==> src/rtl/bcd_pkg.sv <==
// Shared constants and helpers for the BCD-to-binary converter.
package bcd_pkg;

   // Largest legal value of a single BCD digit.
   localparam int BCD_DIGIT_MAX = 9;

   // Working width of the conversion arithmetic. The top level masks results
   // down to the internal width, so this only needs to be wide enough for it.
   localparam int BCD_ACC_W = 32;

   typedef logic [BCD_ACC_W-1:0] bcd_acc_t;

   // Multiply by ten as (x << 3) + (x << 1).
   function automatic bcd_acc_t mul10(input bcd_acc_t x);
      return (x << 3) + (x << 1);
   endfunction

   // Bits needed to hold any value of num_digits BCD digits:
   // ceil(log2(10^num_digits)).
   function automatic int calc_int_w(input int num_digits);
      longint unsigned span;
      int              w;
      span = 1;
      for (int i = 0; i < num_digits; i++) begin
         span = span * 10;
      end
      w = 0;
      while ((64'd1 << w) < span) begin
         w = w + 1;
      end
      return w;
   endfunction

endpackage

==> src/rtl/bcd_digit_check.sv <==
// Flags whether one 4-bit nibble is a legal BCD digit (0..9).
module bcd_digit_check
   import bcd_pkg::*;
(
   input  logic [3:0] nibble,
   output logic       valid
);

   // Legal when the nibble does not exceed the largest decimal digit.
   always_comb begin
      valid = (nibble <= 4'(BCD_DIGIT_MAX));
   end

endmodule

==> src/rtl/bcd_to_binary.sv <==
// Registered packed-BCD to unsigned binary converter with digit and
// overflow flags. There is no handshake: in is sampled on every rising
// edge and out/err_digit/err_ovf always describe that single sample.
module bcd_to_binary
   import bcd_pkg::*;
#(
   parameter int NUM_DIGITS = 2,
   parameter int OUT_W      = 4
) (
   input  logic                    clk,
   input  logic                    rst_n,
   input  logic [4*NUM_DIGITS-1:0] in,
   output logic [OUT_W-1:0]        out,
   output logic                    err_digit,
   output logic                    err_ovf
);

   // Internal width that can hold the largest BCD value without truncation.
   localparam int INT_W = calc_int_w(NUM_DIGITS);

   localparam bcd_acc_t INT_MASK =
      (INT_W >= BCD_ACC_W) ? '1 : bcd_acc_t'((64'd1 << INT_W) - 64'd1);

   localparam bcd_acc_t OUT_MAX =
      (OUT_W >= BCD_ACC_W) ? '1 : bcd_acc_t'((64'd1 << OUT_W) - 64'd1);

   logic [NUM_DIGITS-1:0] digit_valid;
   bcd_acc_t              value;
   logic                  all_valid;
   logic                  too_big;

   logic [OUT_W-1:0]      out_d,       out_q;
   logic                  err_digit_d, err_digit_q;
   logic                  err_ovf_d,   err_ovf_q;

   // One legality checker per digit.
   for (genvar g = 0; g < NUM_DIGITS; g++) begin : g_digit
      bcd_digit_check u_check (
         .nibble (in[4*g +: 4]),
         .valid  (digit_valid[g])
      );
   end

   // Horner accumulation, most significant digit first: acc = acc*10 + digit.
   always_comb begin
      bcd_acc_t acc;
      acc = '0;
      for (int i = NUM_DIGITS - 1; i >= 0; i--) begin
         acc = (mul10(acc) + bcd_acc_t'(in[4*i +: 4])) & INT_MASK;
      end
      value = acc;
   end

   // Next outputs: bad digit beats overflow, overflow saturates.
   always_comb begin
      all_valid   = &digit_valid;
      too_big     = (value > OUT_MAX);
      out_d       = value[OUT_W-1:0];
      err_digit_d = 1'b0;
      err_ovf_d   = 1'b0;
      if (!all_valid) begin
         out_d       = '0;
         err_digit_d = 1'b1;
      end else if (too_big) begin
         out_d     = '1;
         err_ovf_d = 1'b1;
      end
   end

   // Output register; all three outputs load together so they never mix samples.
   always_ff @(posedge clk or negedge rst_n) begin
      if (!rst_n) begin
         out_q       <= '0;
         err_digit_q <= 1'b0;
         err_ovf_q   <= 1'b0;
      end else begin
         out_q       <= out_d;
         err_digit_q <= err_digit_d;
         err_ovf_q   <= err_ovf_d;
      end
   end

   assign out       = out_q;
   assign err_digit = err_digit_q;
   assign err_ovf   = err_ovf_q;

endmodule

==> config.mk <==
export PLATFORM = ihp-sg13g2
export DESIGN_NAME = bcd_to_binary
export DESIGN_NICKNAME = d
export VERILOG_FILES = /design/src/rtl/bcd_pkg.sv /design/src/rtl/bcd_digit_check.sv /design/src/rtl/bcd_to_binary.sv
export SDC_FILE = /design/constraint.sdc
export NUM_CORES = 1
export LEC_CHECK = 0
export ABC_AREA = 1
export BUFFER_PORTS_ARGS = -buffer_cell sg13g2_buf_2
export CAP_MARGIN = 20
export CORE_AREA = 18 18 81 84
export DETAILED_ROUTE_END_ITERATION = 12
export DIE_AREA = 0 0 99 102
export SLEW_MARGIN = 25
export SYNTH_ARGS = -nofsm -noshare
export SYNTH_HDL_FRONTEND = slang
export SYNTH_SLANG_ARGS = --single-unit
==> constraint.sdc <==
create_clock -name clk -period 0.8 [get_ports clk]
set_clock_uncertainty 0.15 [all_clocks]
set_input_delay 0.08 -clock clk [delete_from_list [all_inputs] [get_ports clk]]
set_output_delay 0.08 -clock clk [all_outputs]
set_load 0.005 [all_outputs]
# Yosys cells after proc, flatten, opt, wreduce, memory -nomap -nowiden
# Cells that the tools add are included.
[totals]
elab_cells = 14
ff_bits = 6
inputBits = 10
out_inout_bits = 6
[classes]
muxes = 5
addsub = 2
n_reduce_logical = 1
order_cmp = 3
[ops]
columns = ["op", "n"]
rows = [
  ["$le 4x4->1 const B", 2],
  ["$mux 4", 2],
  ["$add 7x4->7", 1],
  ["$add 7x5->7", 1],
  ["$gt 7x4->1 const B", 1],
  ["$mux 1", 3],
  ["$reduce_and 2->1", 1],
]

# Longest topological paths before layout
# Gate-level depths: netlist of run 1.
[depth]
depth_word = 5
mapped_depth = 7
mapped_depth_nobuf = 7

# By module
# From an unflattened synthesis of run 1, not the netlist that was laid out.
[unflattened]
hier_cells = 59
hier_area_um2 = 760.2
[by_module_without_submodules]
columns = ["mod", "area_per_inst_um2", "seq_area_each_um2", "cells_per_inst", "n_inst"]
rows = [
  ["bcd_to_binary", 680.4, 293.9, 51, 1],
  ["bcd_digit_check", 39.9, 0.0, 4, 2],
]

# Worst setup path after synthesis of run 1
# No wires, ideal clock.
[synth_path]
path_type = "input port to flip-flop"
from = "in in[2]"
to = "reg out_q[0] (netlist: out[0])"
t_required_ns = 0.529
stages = 6
t_arrival_ns = 0.447
path_buffers = 0
setup_slack_ns = 0.082
setup_ns = 0.121
cell_sequence = "inv_2 > nand2_1 > a21oi_2 > nand3_1 > nand2_2 > nand2_1"
[synth_via]
elab_chain_cells = 4
elab_cells_between_ends = 6
classes_between = "add/sub (1); order compare (2); mux (2); reduce/logical (1)"
[synth_rtl]
columns = ["element", "line", "rtl"]
rows = [
  ["start, declared", "bcd_to_binary.sv:12", "input logic [4*NUM_DIGITS-1:0] in,"],
  ["$add 7x4->7", "bcd_to_binary.sv:49", "acc = (mul10(acc) + bcd_acc_t'(in[4*i +: 4])) & INT_MASK;"],
  ["$gt 7x4->1", "bcd_to_binary.sv:57", "too_big = (value > OUT_MAX);"],
  ["$mux 4", "bcd_to_binary.sv:64", "end else if (too_big) begin"],
  ["$mux 4 (*)", "bcd_to_binary.sv:61", "if (!all_valid) begin"],
  ["net out_d[0]", "bcd_to_binary.sv:32", "logic [OUT_W-1:0] out_d, out_q;"],
  ["end signal, assigned", "bcd_to_binary.sv:77", "out_q <= out_d;"],
  ["end, declared", "bcd_to_binary.sv:32", ""],
]
# Mark *: on every way through the listed nets, which the timed path passes. The rest lies on a longest branch.

# Final worst setup path of run 1
[layout_path]
from = "in in[5]"
to = "reg out_q[1] (netlist: out[1])"
[layout_via]
elab_chain_cells = 5
elab_cells_between_ends = 7
classes_between = "add/sub (2); order compare (2); mux (2); reduce/logical (1)"
[layout_rtl]
columns = ["element", "line", "rtl"]
rows = [
  ["$add 7x5->7", "bcd_pkg.sv:15", "return (x << 3) + (x << 1);"],
  ["$add 7x4->7", "bcd_to_binary.sv:49", ""],
  ["$gt 7x4->1", "bcd_to_binary.sv:57", ""],
  ["$mux 4", "bcd_to_binary.sv:64", ""],
  ["$mux 4 (*)", "bcd_to_binary.sv:61", ""],
  ["net out_d[1]", "bcd_to_binary.sv:32", ""],
]
# Marks and branches as above.

==> results.cfg, run 1 <==
[run_status]
status = completed

[drt]
wl_metal3_microns = 660
drtAntennaViolNets = 0
first_iter_violations = 7
firstDrtPassIters = 2
wl_per_cell_microns = 15.85
metal4WireLength_microns = 0
vias = 365
drc_errors = 0
routed_wirelength_microns = 1268
vias_per_cell = 4.563
metal2Wirelength_microns = 607

[logic_synthesis]
ys_seq_elements = 6
synth_compound_area_share_pct = 5.272
syn_nets = 60
synth.top_cell.area_share_pct = 45.00
synth_comb_area_leader = simple AND/OR/NAND/NOR gates
synth_area_sq_um = 653.2
synthSimpleGateAreaFrac_pct = 35.84
synth_mux_area_share_pct = 0
yosys_warnings = 1
synth_cells = 50
yosys-top-cells-count = 18 x nand2_1, 6 x dfrbpq_1, 6 x inv_1, 6 x nand3_1, 3 x inv_2
synth_top_cell_by_area = dfrbpq_1
syn_avg_cell_area_sq_um = 13.06
synth_xor_area_share_pct = 2.222
synth.area.top_cells = dfrbpq_1 45%, nand2_1 20%, nand3_1 8.3%, inv_1 5.0%, inv_2 3.3%
synthFlopType = dfrbpq_1
yosysSeqAreaShare_pct = 45.00
ys_types = 13
synth_most_common_cell = nand2_1

[global_routing]
busiest_layer = Metal2
antenna_found_initial = 0
grt_max_degree = 7
grt_use_metal2_pct = 4.513
use_metal3_pct = 3.567
grt_pass1_vias = 428
grtUsageTotal_pct = 2.003
grtUsagemetal4_pct = 0
grt-ovfl-total = 0
grt_pass1_wl_microns = 2188

[timing]
fmax_ghz = 1.358
period_minus_slack_ns = 0.7361
tightest_slew_ns = 0.2331
timing.final.crit_share_pct = 92.02
hold_violations = 0
setup_violations = 0
finalWorstSetupSlack_ns = 0.06387
slew_headroom_pct = 90.70
slew_viol_final = 0
grt_setup_unrepaired = no
drv_fanout = 0

[finish]
layout-drive-gt1-share_pct = 32.50
final.fill_count = 296
diodes = 0
area_delta_synth_final_pct = 41.11
layout.nets = 92
final_design_area_no_fill_sq_um = 921.7
seq_area_sq_um = 293.9
multi_input_area_sq_um = 283.0
instances_no_fill = 80

[clocking]
cts_made_buffers = 3
cts_sinks = 6
cts_root_buf = buf_2
path_clk_slew_ns = 0.04
cts_tree = built
clockBufferDepth = 2
htreeDepth = 1
postCtsSetupRepairBufs = 0

[worst_setup_path]
crit_family = simple AND/OR/NAND/NOR gates
path_max_fanout = 5
cp-end-kind = register
worstPathArrival_ns = 0.61
cp-start-kind = input pin
crit_type = in2reg
crit_buf_inv = 2
cp_slowest_cell = a22oi_1
cp_cell_sequence = buf_2 -> inv_4 -> nand2_2 -> a22oi_1 -> nand3_1 -> nand2_1
cpPeakStageDelay_ns = 0.19
cp.required_ns = 0.67

[floorplan]
initial_core_util_pct = 16.29
die-area_sq_um = 10100
io_pins = 16
core-area_sq_um = 4010
die_h_microns = 102
die_w_microns = 99
row_count = 17
n_tap_cell = 0

[worst_hold_path]
hp-class = in2reg
worstHoldPathCells = 5
hold_end = out[1]
min-delay-start = in[1]

[placed_design]
placed_area_sq_um = 861.8
dp_slack_ns = -0.1042
io_buffers = 15
place_congestion = 0.4721
dp_hpwl_microns = 1110
dp_cells = 75

[pwr]
peakVddDrop_uv = 1868
leakage_nw = 195.9
power_uw = 688.8
p_per_area_nw_per_um2 = 747.2

[run]
maxCapViolations = 0
-- flip-flops by register name, summed over array words and instances, names as in the netlist --
register   cells
err_digit      1
err_ovf        1
out            4
-- final cells by class --
class	instances	area share [%]
Inverter	11	8.268
Multi-Input combinational cell	33	30.71
Sequential cell	6	31.89
Timing Repair Buffer	27	26.18
Clock buffer	3	2.953
-- worst max-delay path by stage --
stage	from	end	slack, ns	cells after the start
6_report	in[5]	out[1]	0.06	6
3_5_place_dp	in[5]	out[1]	-0.10	6
2_1_floorplan	in[2]	out[0]	0.08	6
4_1_cts	in[5]	out[1]	0.04	6
5_1_grt	in[5]	out[2]	0.0006	6
3_3_place_gp	in[5]	out[1]	-0.09	6
-- worst min-delay path: stages --
cell and delay (ns):
buf_2 0.06, nand2_1 0.06, buf_1 0.08, nand3_1 0.05
nand2_1 0.05
-- cell usage in the layout (no fill, tap or decap), types with 2 or more instances in the layout --
cell type,netlist,routed
buf_1,0,10
buf_2,0,18
dfrbpq_1,6,6
dlygate4sd3_1,0,2
inv_1,6,6
inv_2,3,3
inv_4,2,2
nand2_1,18,18
nand2_2,2,2
nand3_1,6,6
nor2_1,2,2
-- routing by layer --
| metal | vias up | share of wire [%] |
|---|---|---|
| Metal2 | 149 | 48 |
| Metal3 | 0 | 52 |
| Metal1 | 216 | - |
| Metal5 | - | 0 |
| Metal4 | 0 | 0 |
-- logic make-up after synthesis --
logic type / Yosys count
simple gates: 29
buf+inv: 11
flops: 6
compound gates: 3
xor+xnor: 1
-- power breakdown --
part	internal (mW)	total (mW)	switching, mW
clock	0.0734	0.133	0.0596
sequential	0.432	0.436	0.00374
combinational	0.0603	0.120	0.0592
-- repair_timing --
| action | 4_1_cts | 5_1_grt |
|---|---|---|
| resized for setup | 0 | 0 |
| hold buffers | 1 | 1 |
| hold endpoints to repair | 1 | 3 |
-- through the flow --
step	setup TNS, ns	util [%]	hold WS (ns)
6_report	0	22.99	0.1271
5_1_grt	0	22.99	0.1416
4_1_cts	0	22.58	0.008504
3_5_place_dp	-0.4405	21.49	0.1076
3_3_place_gp	-0.3443	21.49	0.1104
2_1_floorplan	0	-	0.02701
(Power assumes the default switching activity.)
==> run 2, diff against run 1 <==
- ABC_AREA: 1 -> default
==> results.cfg, run 2 <==
[timing]
hold_ws_ns = -0.005702
hold_violations = 1
fin_setup_tns_ns = 0
slew_headroom_pct = 94.25
finalWorstSetupSlack_ns = 0.01508
setup_violations = 0
period_minus_slack_ns = 0.7849
drv_fanout = 0
slew_viol_final = 0
timing.final.crit_share_pct = 98.12
tightest_slew_ns = 0.1441
fmax_ghz = 1.274
grt_setup_unrepaired = yes

[worst_setup_path]
worstPathArrival_ns = 0.65
path_max_fanout = 6
endpoint = out[1]
cpPeakStageDelay_ns = 0.16
cp_cell_sequence = buf_2 -> nor2b_1 -> nor2b_2 -> a221oi_1 -> a21oi_1
cp-start-kind = input pin
crit_type = in2reg
cp.required_ns = 0.66
critPathLaunch = in[5]
cp_slowest_cell = nor2b_2
cp-end-kind = register

[clocking]
path_clk_slew_ns = 0.04
cts_tree = built
hold_buffers = 0
htreeDepth = 1
cts_made_buffers = 3
cts_sinks = 6
cts_root_buf = buf_2
clockBufferDepth = 2

[drt]
first_iter_violations = 13
vias = 356
wl_per_cell_microns = 21.73
firstDrtPassIters = 6
vias_per_cell = 5.742
drtAntennaViolNets = 0
drc_errors = 0
routed_wirelength_microns = 1347

[placed_design]
dp_slack_ns = -0.1155
io_buffers = 15
place_congestion = 0.4957
dp_cells = 59

[logic_synthesis]
synth_most_common_cell = dfrbpq_1
syn_nets = 45
synth.top_cell.area_share_pct = 49.09
synth_cells = 35
synth_area_sq_um = 598.8
ys_seq_elements = 6
synthFlopType = dfrbpq_1
yosys_warnings = 1
synth_top_cell_by_area = dfrbpq_1
synth.area.top_cells = dfrbpq_1 49%, a21oi_1 7.6%, a221oi_1 7.3%, nand2_1 4.8%, xnor2_1 4.8%
yosysSeqAreaShare_pct = 49.09
ys_types = 15
syn_avg_cell_area_sq_um = 17.11
yosys-top-cells-count = 6 x dfrbpq_1, 5 x a21oi_1, 4 x nand2_1, 3 x a221oi_1, 3 x o21ai_1

[pwr]
p_per_area_nw_per_um2 = 781.0
power_uw = 697.2
peakVddDrop_uv = 661.7
leakage_nw = 199.6

[finish]
layout-drive-gt1-share_pct = 38.71
layout.nets = 74
final_common_cell = buf_2
largest_reg_flops = 4
area_delta_synth_final_pct = 49.09
final_cell_mix = 18 x buf_2, 7 x buf_1, 6 x dfrbpq_1, 5 x a21oi_1
diodes = 0
instances_no_fill = 62

[global_routing]
grt_pass1_vias = 383
antenna_found_initial = 0
grtUsageTotal_pct = 2.117
grt-ovfl-total = 0
grt_pass1_wl_microns = 2210
grt_max_degree = 7

[floorplan]
die-area_sq_um = 10100
die_h_microns = 102
n_tap_cell = 0
core-area_sq_um = 4010
row_count = 17
die_w_microns = 99
io_pins = 16
initial_core_util_pct = 14.93

[run]
maxCapViolations = 0

[run_status]
status = finished with violations
violations = hold timing

[worst_hold_path]
hp-class = in2reg
min-delay-start = in[0]
==> run 2: repair_timing <==
| item | in CTS | in global routing |
|---|---|---|
| setup buffers | 0 | 0 |
| gates resized for setup | 0 | 6 |
| hold endpoints to repair | 0 | 0 |
| endpoints found under the setup margin | 0 | 5 |
==> run 2: cell type report <==
cell class / instances / area, sq um
inverters: 1 / 5.443
clock buffers: 3 / 27.22
multi-input cells: 28 / 310.3
flip-flops and latches: 6 / 293.9
fillers: 288 / 3117
repair buffers: 24 / 255.8
==> run 2: where the power goes <==
part,total (mW),internal (mW),switching [mW]
registers,0.434,0.430,0.00428
logic,0.129,0.0708,0.0581
clock network,0.134,0.0734,0.0607
total,0.697,0.574,0.123
==> run 2: through the flow <==
step | cell area, sq um | hold slack (ns) | utilization [%]
5_1_grt | 892.7 | 0.002551 | 22.26
3_3_place_gp | 802.0 | 0.1541 | 20.00
6_report | 892.7 | -0.005702 | 22.26
4_1_cts | 829.2 | 0.005455 | 20.68
2_1_floorplan | 598.8 | 0.02701 | -
3_5_place_dp | 802.0 | 0.1537 | 20.00
==> run 2: routing by layer <==
layer / routed length, microns / vias to the layer above / part of all wire [%] / track usage [%]
Metal1: - / 188 / - / -
Metal2: 602 / 166 / 45 / 4.843
Metal3: 740 / 2 / 55 / 3.716
Metal4: 4 / 0 / 0.30 / 0
Metal5: 0 / - / 0 / 0
==> run 2: logic make-up (layout without fill, tap and decap cells) <==
logic type,Yosys count,count (layout),synth area share (%)
AOI/OAI and AO/OA,14,14,25.45
and+or+nand+nor,10,10,14.85
DFF,6,6,49.09
xor gates and xnor gates,4,4,9.698
buffers and inverters,1,28,0.9091
==> run 2: critical path: cells and delay by family <==
kind	cells	cell delay, ns
compound gates	2	0.18
buf+inv	1	0.09
simple gates	2	0.30
==> run 2: worst min path at each step <==
| stage | to | slack [ns] | cells after the start |
|---|---|---|---|
| floorplan | err_digit | 0.03 | 0 |
| global route | err_digit | 0.003 | 1 |
| finish | out[0] | -0.006 | 3 |
| detailed placement | out[0] | 0.15 | 3 |
| CTS | err_ovf | 0.005 | 1 |
| global placement | out[0] | 0.15 | 1 |
==> run 3, diff against run 2 <==
- GPL_ROUTABILITY_DRIVEN: default -> 0
- RECOVER_POWER: default -> 100
- clock period: 0.8 -> 0.9 ns (I/O delays scaled with it)
==> results.cfg, run 3 (synthesis results as in run 2) <==
[worst_setup_path]
cp_slowest_cell = a221oi_1
crit_type = in2reg
cpPeakStageDelay_ns = 0.18
critPathLaunch = in[5]
cp_num_cells = 5
crit_family = compound AO/OA/AOI/OAI gates
cp_cell_sequence = buf_2 -> o21ai_1 -> nand2_1 -> a221oi_1 -> a21oi_1
worstPathArrival_ns = 0.66
crit_buf_inv = 1
cp-start-kind = input pin
cp.required_ns = 0.77
endpoint = out[2]
cp-end-kind = register
path_max_fanout = 6

[global_routing]
grt_max_degree = 7
grt_pass1_vias = 360
grt_pass1_wl_microns = 1987
antenna_found_initial = 0
grt-ovfl-total = 0
grtUsageTotal_pct = 1.919

[pwr]
power_uw = 595.6
combPwrFrac_pct = 15.5
leakage_nw = 201.5
internal_power_uw = 491.1
p_per_area_nw_per_um2 = 751.1
peakVddDrop_uv = 997.6
swShare_pct = 17.50
switchingPower_uw = 104.2
clockPowerShare_pct = 19.9
seq_power_share_pct = 64.6

[finish]
final.fill_count = 302
final_common_cell = buf_1
instances_no_fill = 59
largest_reg_flops = 4
seq_area_sq_um = 293.9
multi_input_area_sq_um = 299.4
final_util_pct = 19.77
diodes = 0
layout-drive-gt1-share_pct = 22.03
final_design_area_no_fill_sq_um = 792.9
layout.nets = 71
area_delta_synth_final_pct = 32.42
final_cell_mix = 13 x buf_1, 11 x buf_2, 6 x dfrbpq_1, 5 x a21oi_1, 4 x nand2_1

[clocking]
htreeDepth = 1
cts_sinks = 6
cts_resized = 0
clockBufferDepth = 2
path_clk_slew_ns = 0.04
hold_buffers = 0
postCtsSetupRepairBufs = 0
cts_root_buf = buf_2
cts_made_buffers = 3
cts_tree = built

[timing]
fmax_ghz = 1.267
setup_violations = 0
finalWorstSetupSlack_ns = 0.1105
timing.final.crit_share_pct = 87.72
drv_fanout = 0
hold_violations = 0
hold_ws_ns = 0.01781
tightest_slew_ns = 0.1548
fin_setup_tns_ns = 0
grt_setup_unrepaired = no
slew_headroom_pct = 93.83
period_minus_slack_ns = 0.7895
slew_viol_final = 0

[floorplan]
die_w_microns = 99
core-area_sq_um = 4010
initial_core_util_pct = 14.93
die_h_microns = 102
io_pins = 16
n_tap_cell = 0
row_count = 17
die-area_sq_um = 10100

[placed_design]
dp_hpwl_microns = 1025
placed_area_sq_um = 780.2
dp_slack_ns = -0.02429
dp_cells = 56
io_buffers = 15

[worst_hold_path]
hp-class = in2reg

[drt]
wl_metal3_microns = 693
first_iter_violations = 33
metal4WireLength_microns = 0
vias = 320
drc_errors = 0
drtAntennaViolNets = 0
wl_per_cell_microns = 20.64
routed_wirelength_microns = 1218
metal2Wirelength_microns = 524
vias_per_cell = 5.424
firstDrtPassIters = 3

[run]
maxCapViolations = 0

[run_status]
status = completed
[run 3: changes by cell type in the layout (fill, tap and decap cells not counted), sizes merged]
cell	before	now
buf	27	24
[run 3: area by class of cell]
| class | count | area share (%) |
|---|---|---|
| clock buffers | 3 | 3.432 |
| inverters | 1 | 0.6865 |
| multi-input cells | 28 | 37.76 |
| flip-flops and latches | 6 | 37.07 |
| repair buffers | 21 | 21.05 |
[run 3: power groups by stage]
stage	combinational (mW)	sequential [mW]	clock [mW]
3_3_place_gp	0.0974	0.389	0
4_1_cts	0.0990	0.385	0.121
2_1_floorplan	0.0408	0.390	0
6_report	0.0924	0.385	0.119
5_1_grt	0.105	0.386	0.134
3_5_place_dp	0.0985	0.389	0
[run 3: metal layers]
metal	vias to the layer above	part of all wire (%)	track usage, %
Metal1	180	-	-
Metal2	140	43	4.043
Metal3	0	57	3.642
Metal4	0	0	0
Metal5	-	0	0
[run 3: worst min-delay path by stage]
| stage | start | end | slack (ns) | depth (start not counted) |
|---|---|---|---|---|
| floorplan | rst_n | err_digit | 0.04 | 0 |
| global placement | out[0] | out[0] | 0.16 | 1 |
| detailed placement | in[0] | out[0] | 0.16 | 3 |
| CTS | rst_n | out[2] | 0.02 | 1 |
| global route | in[0] | out[0] | 0.02 | 3 |
| finish | in[0] | out[0] | 0.02 | 3 |
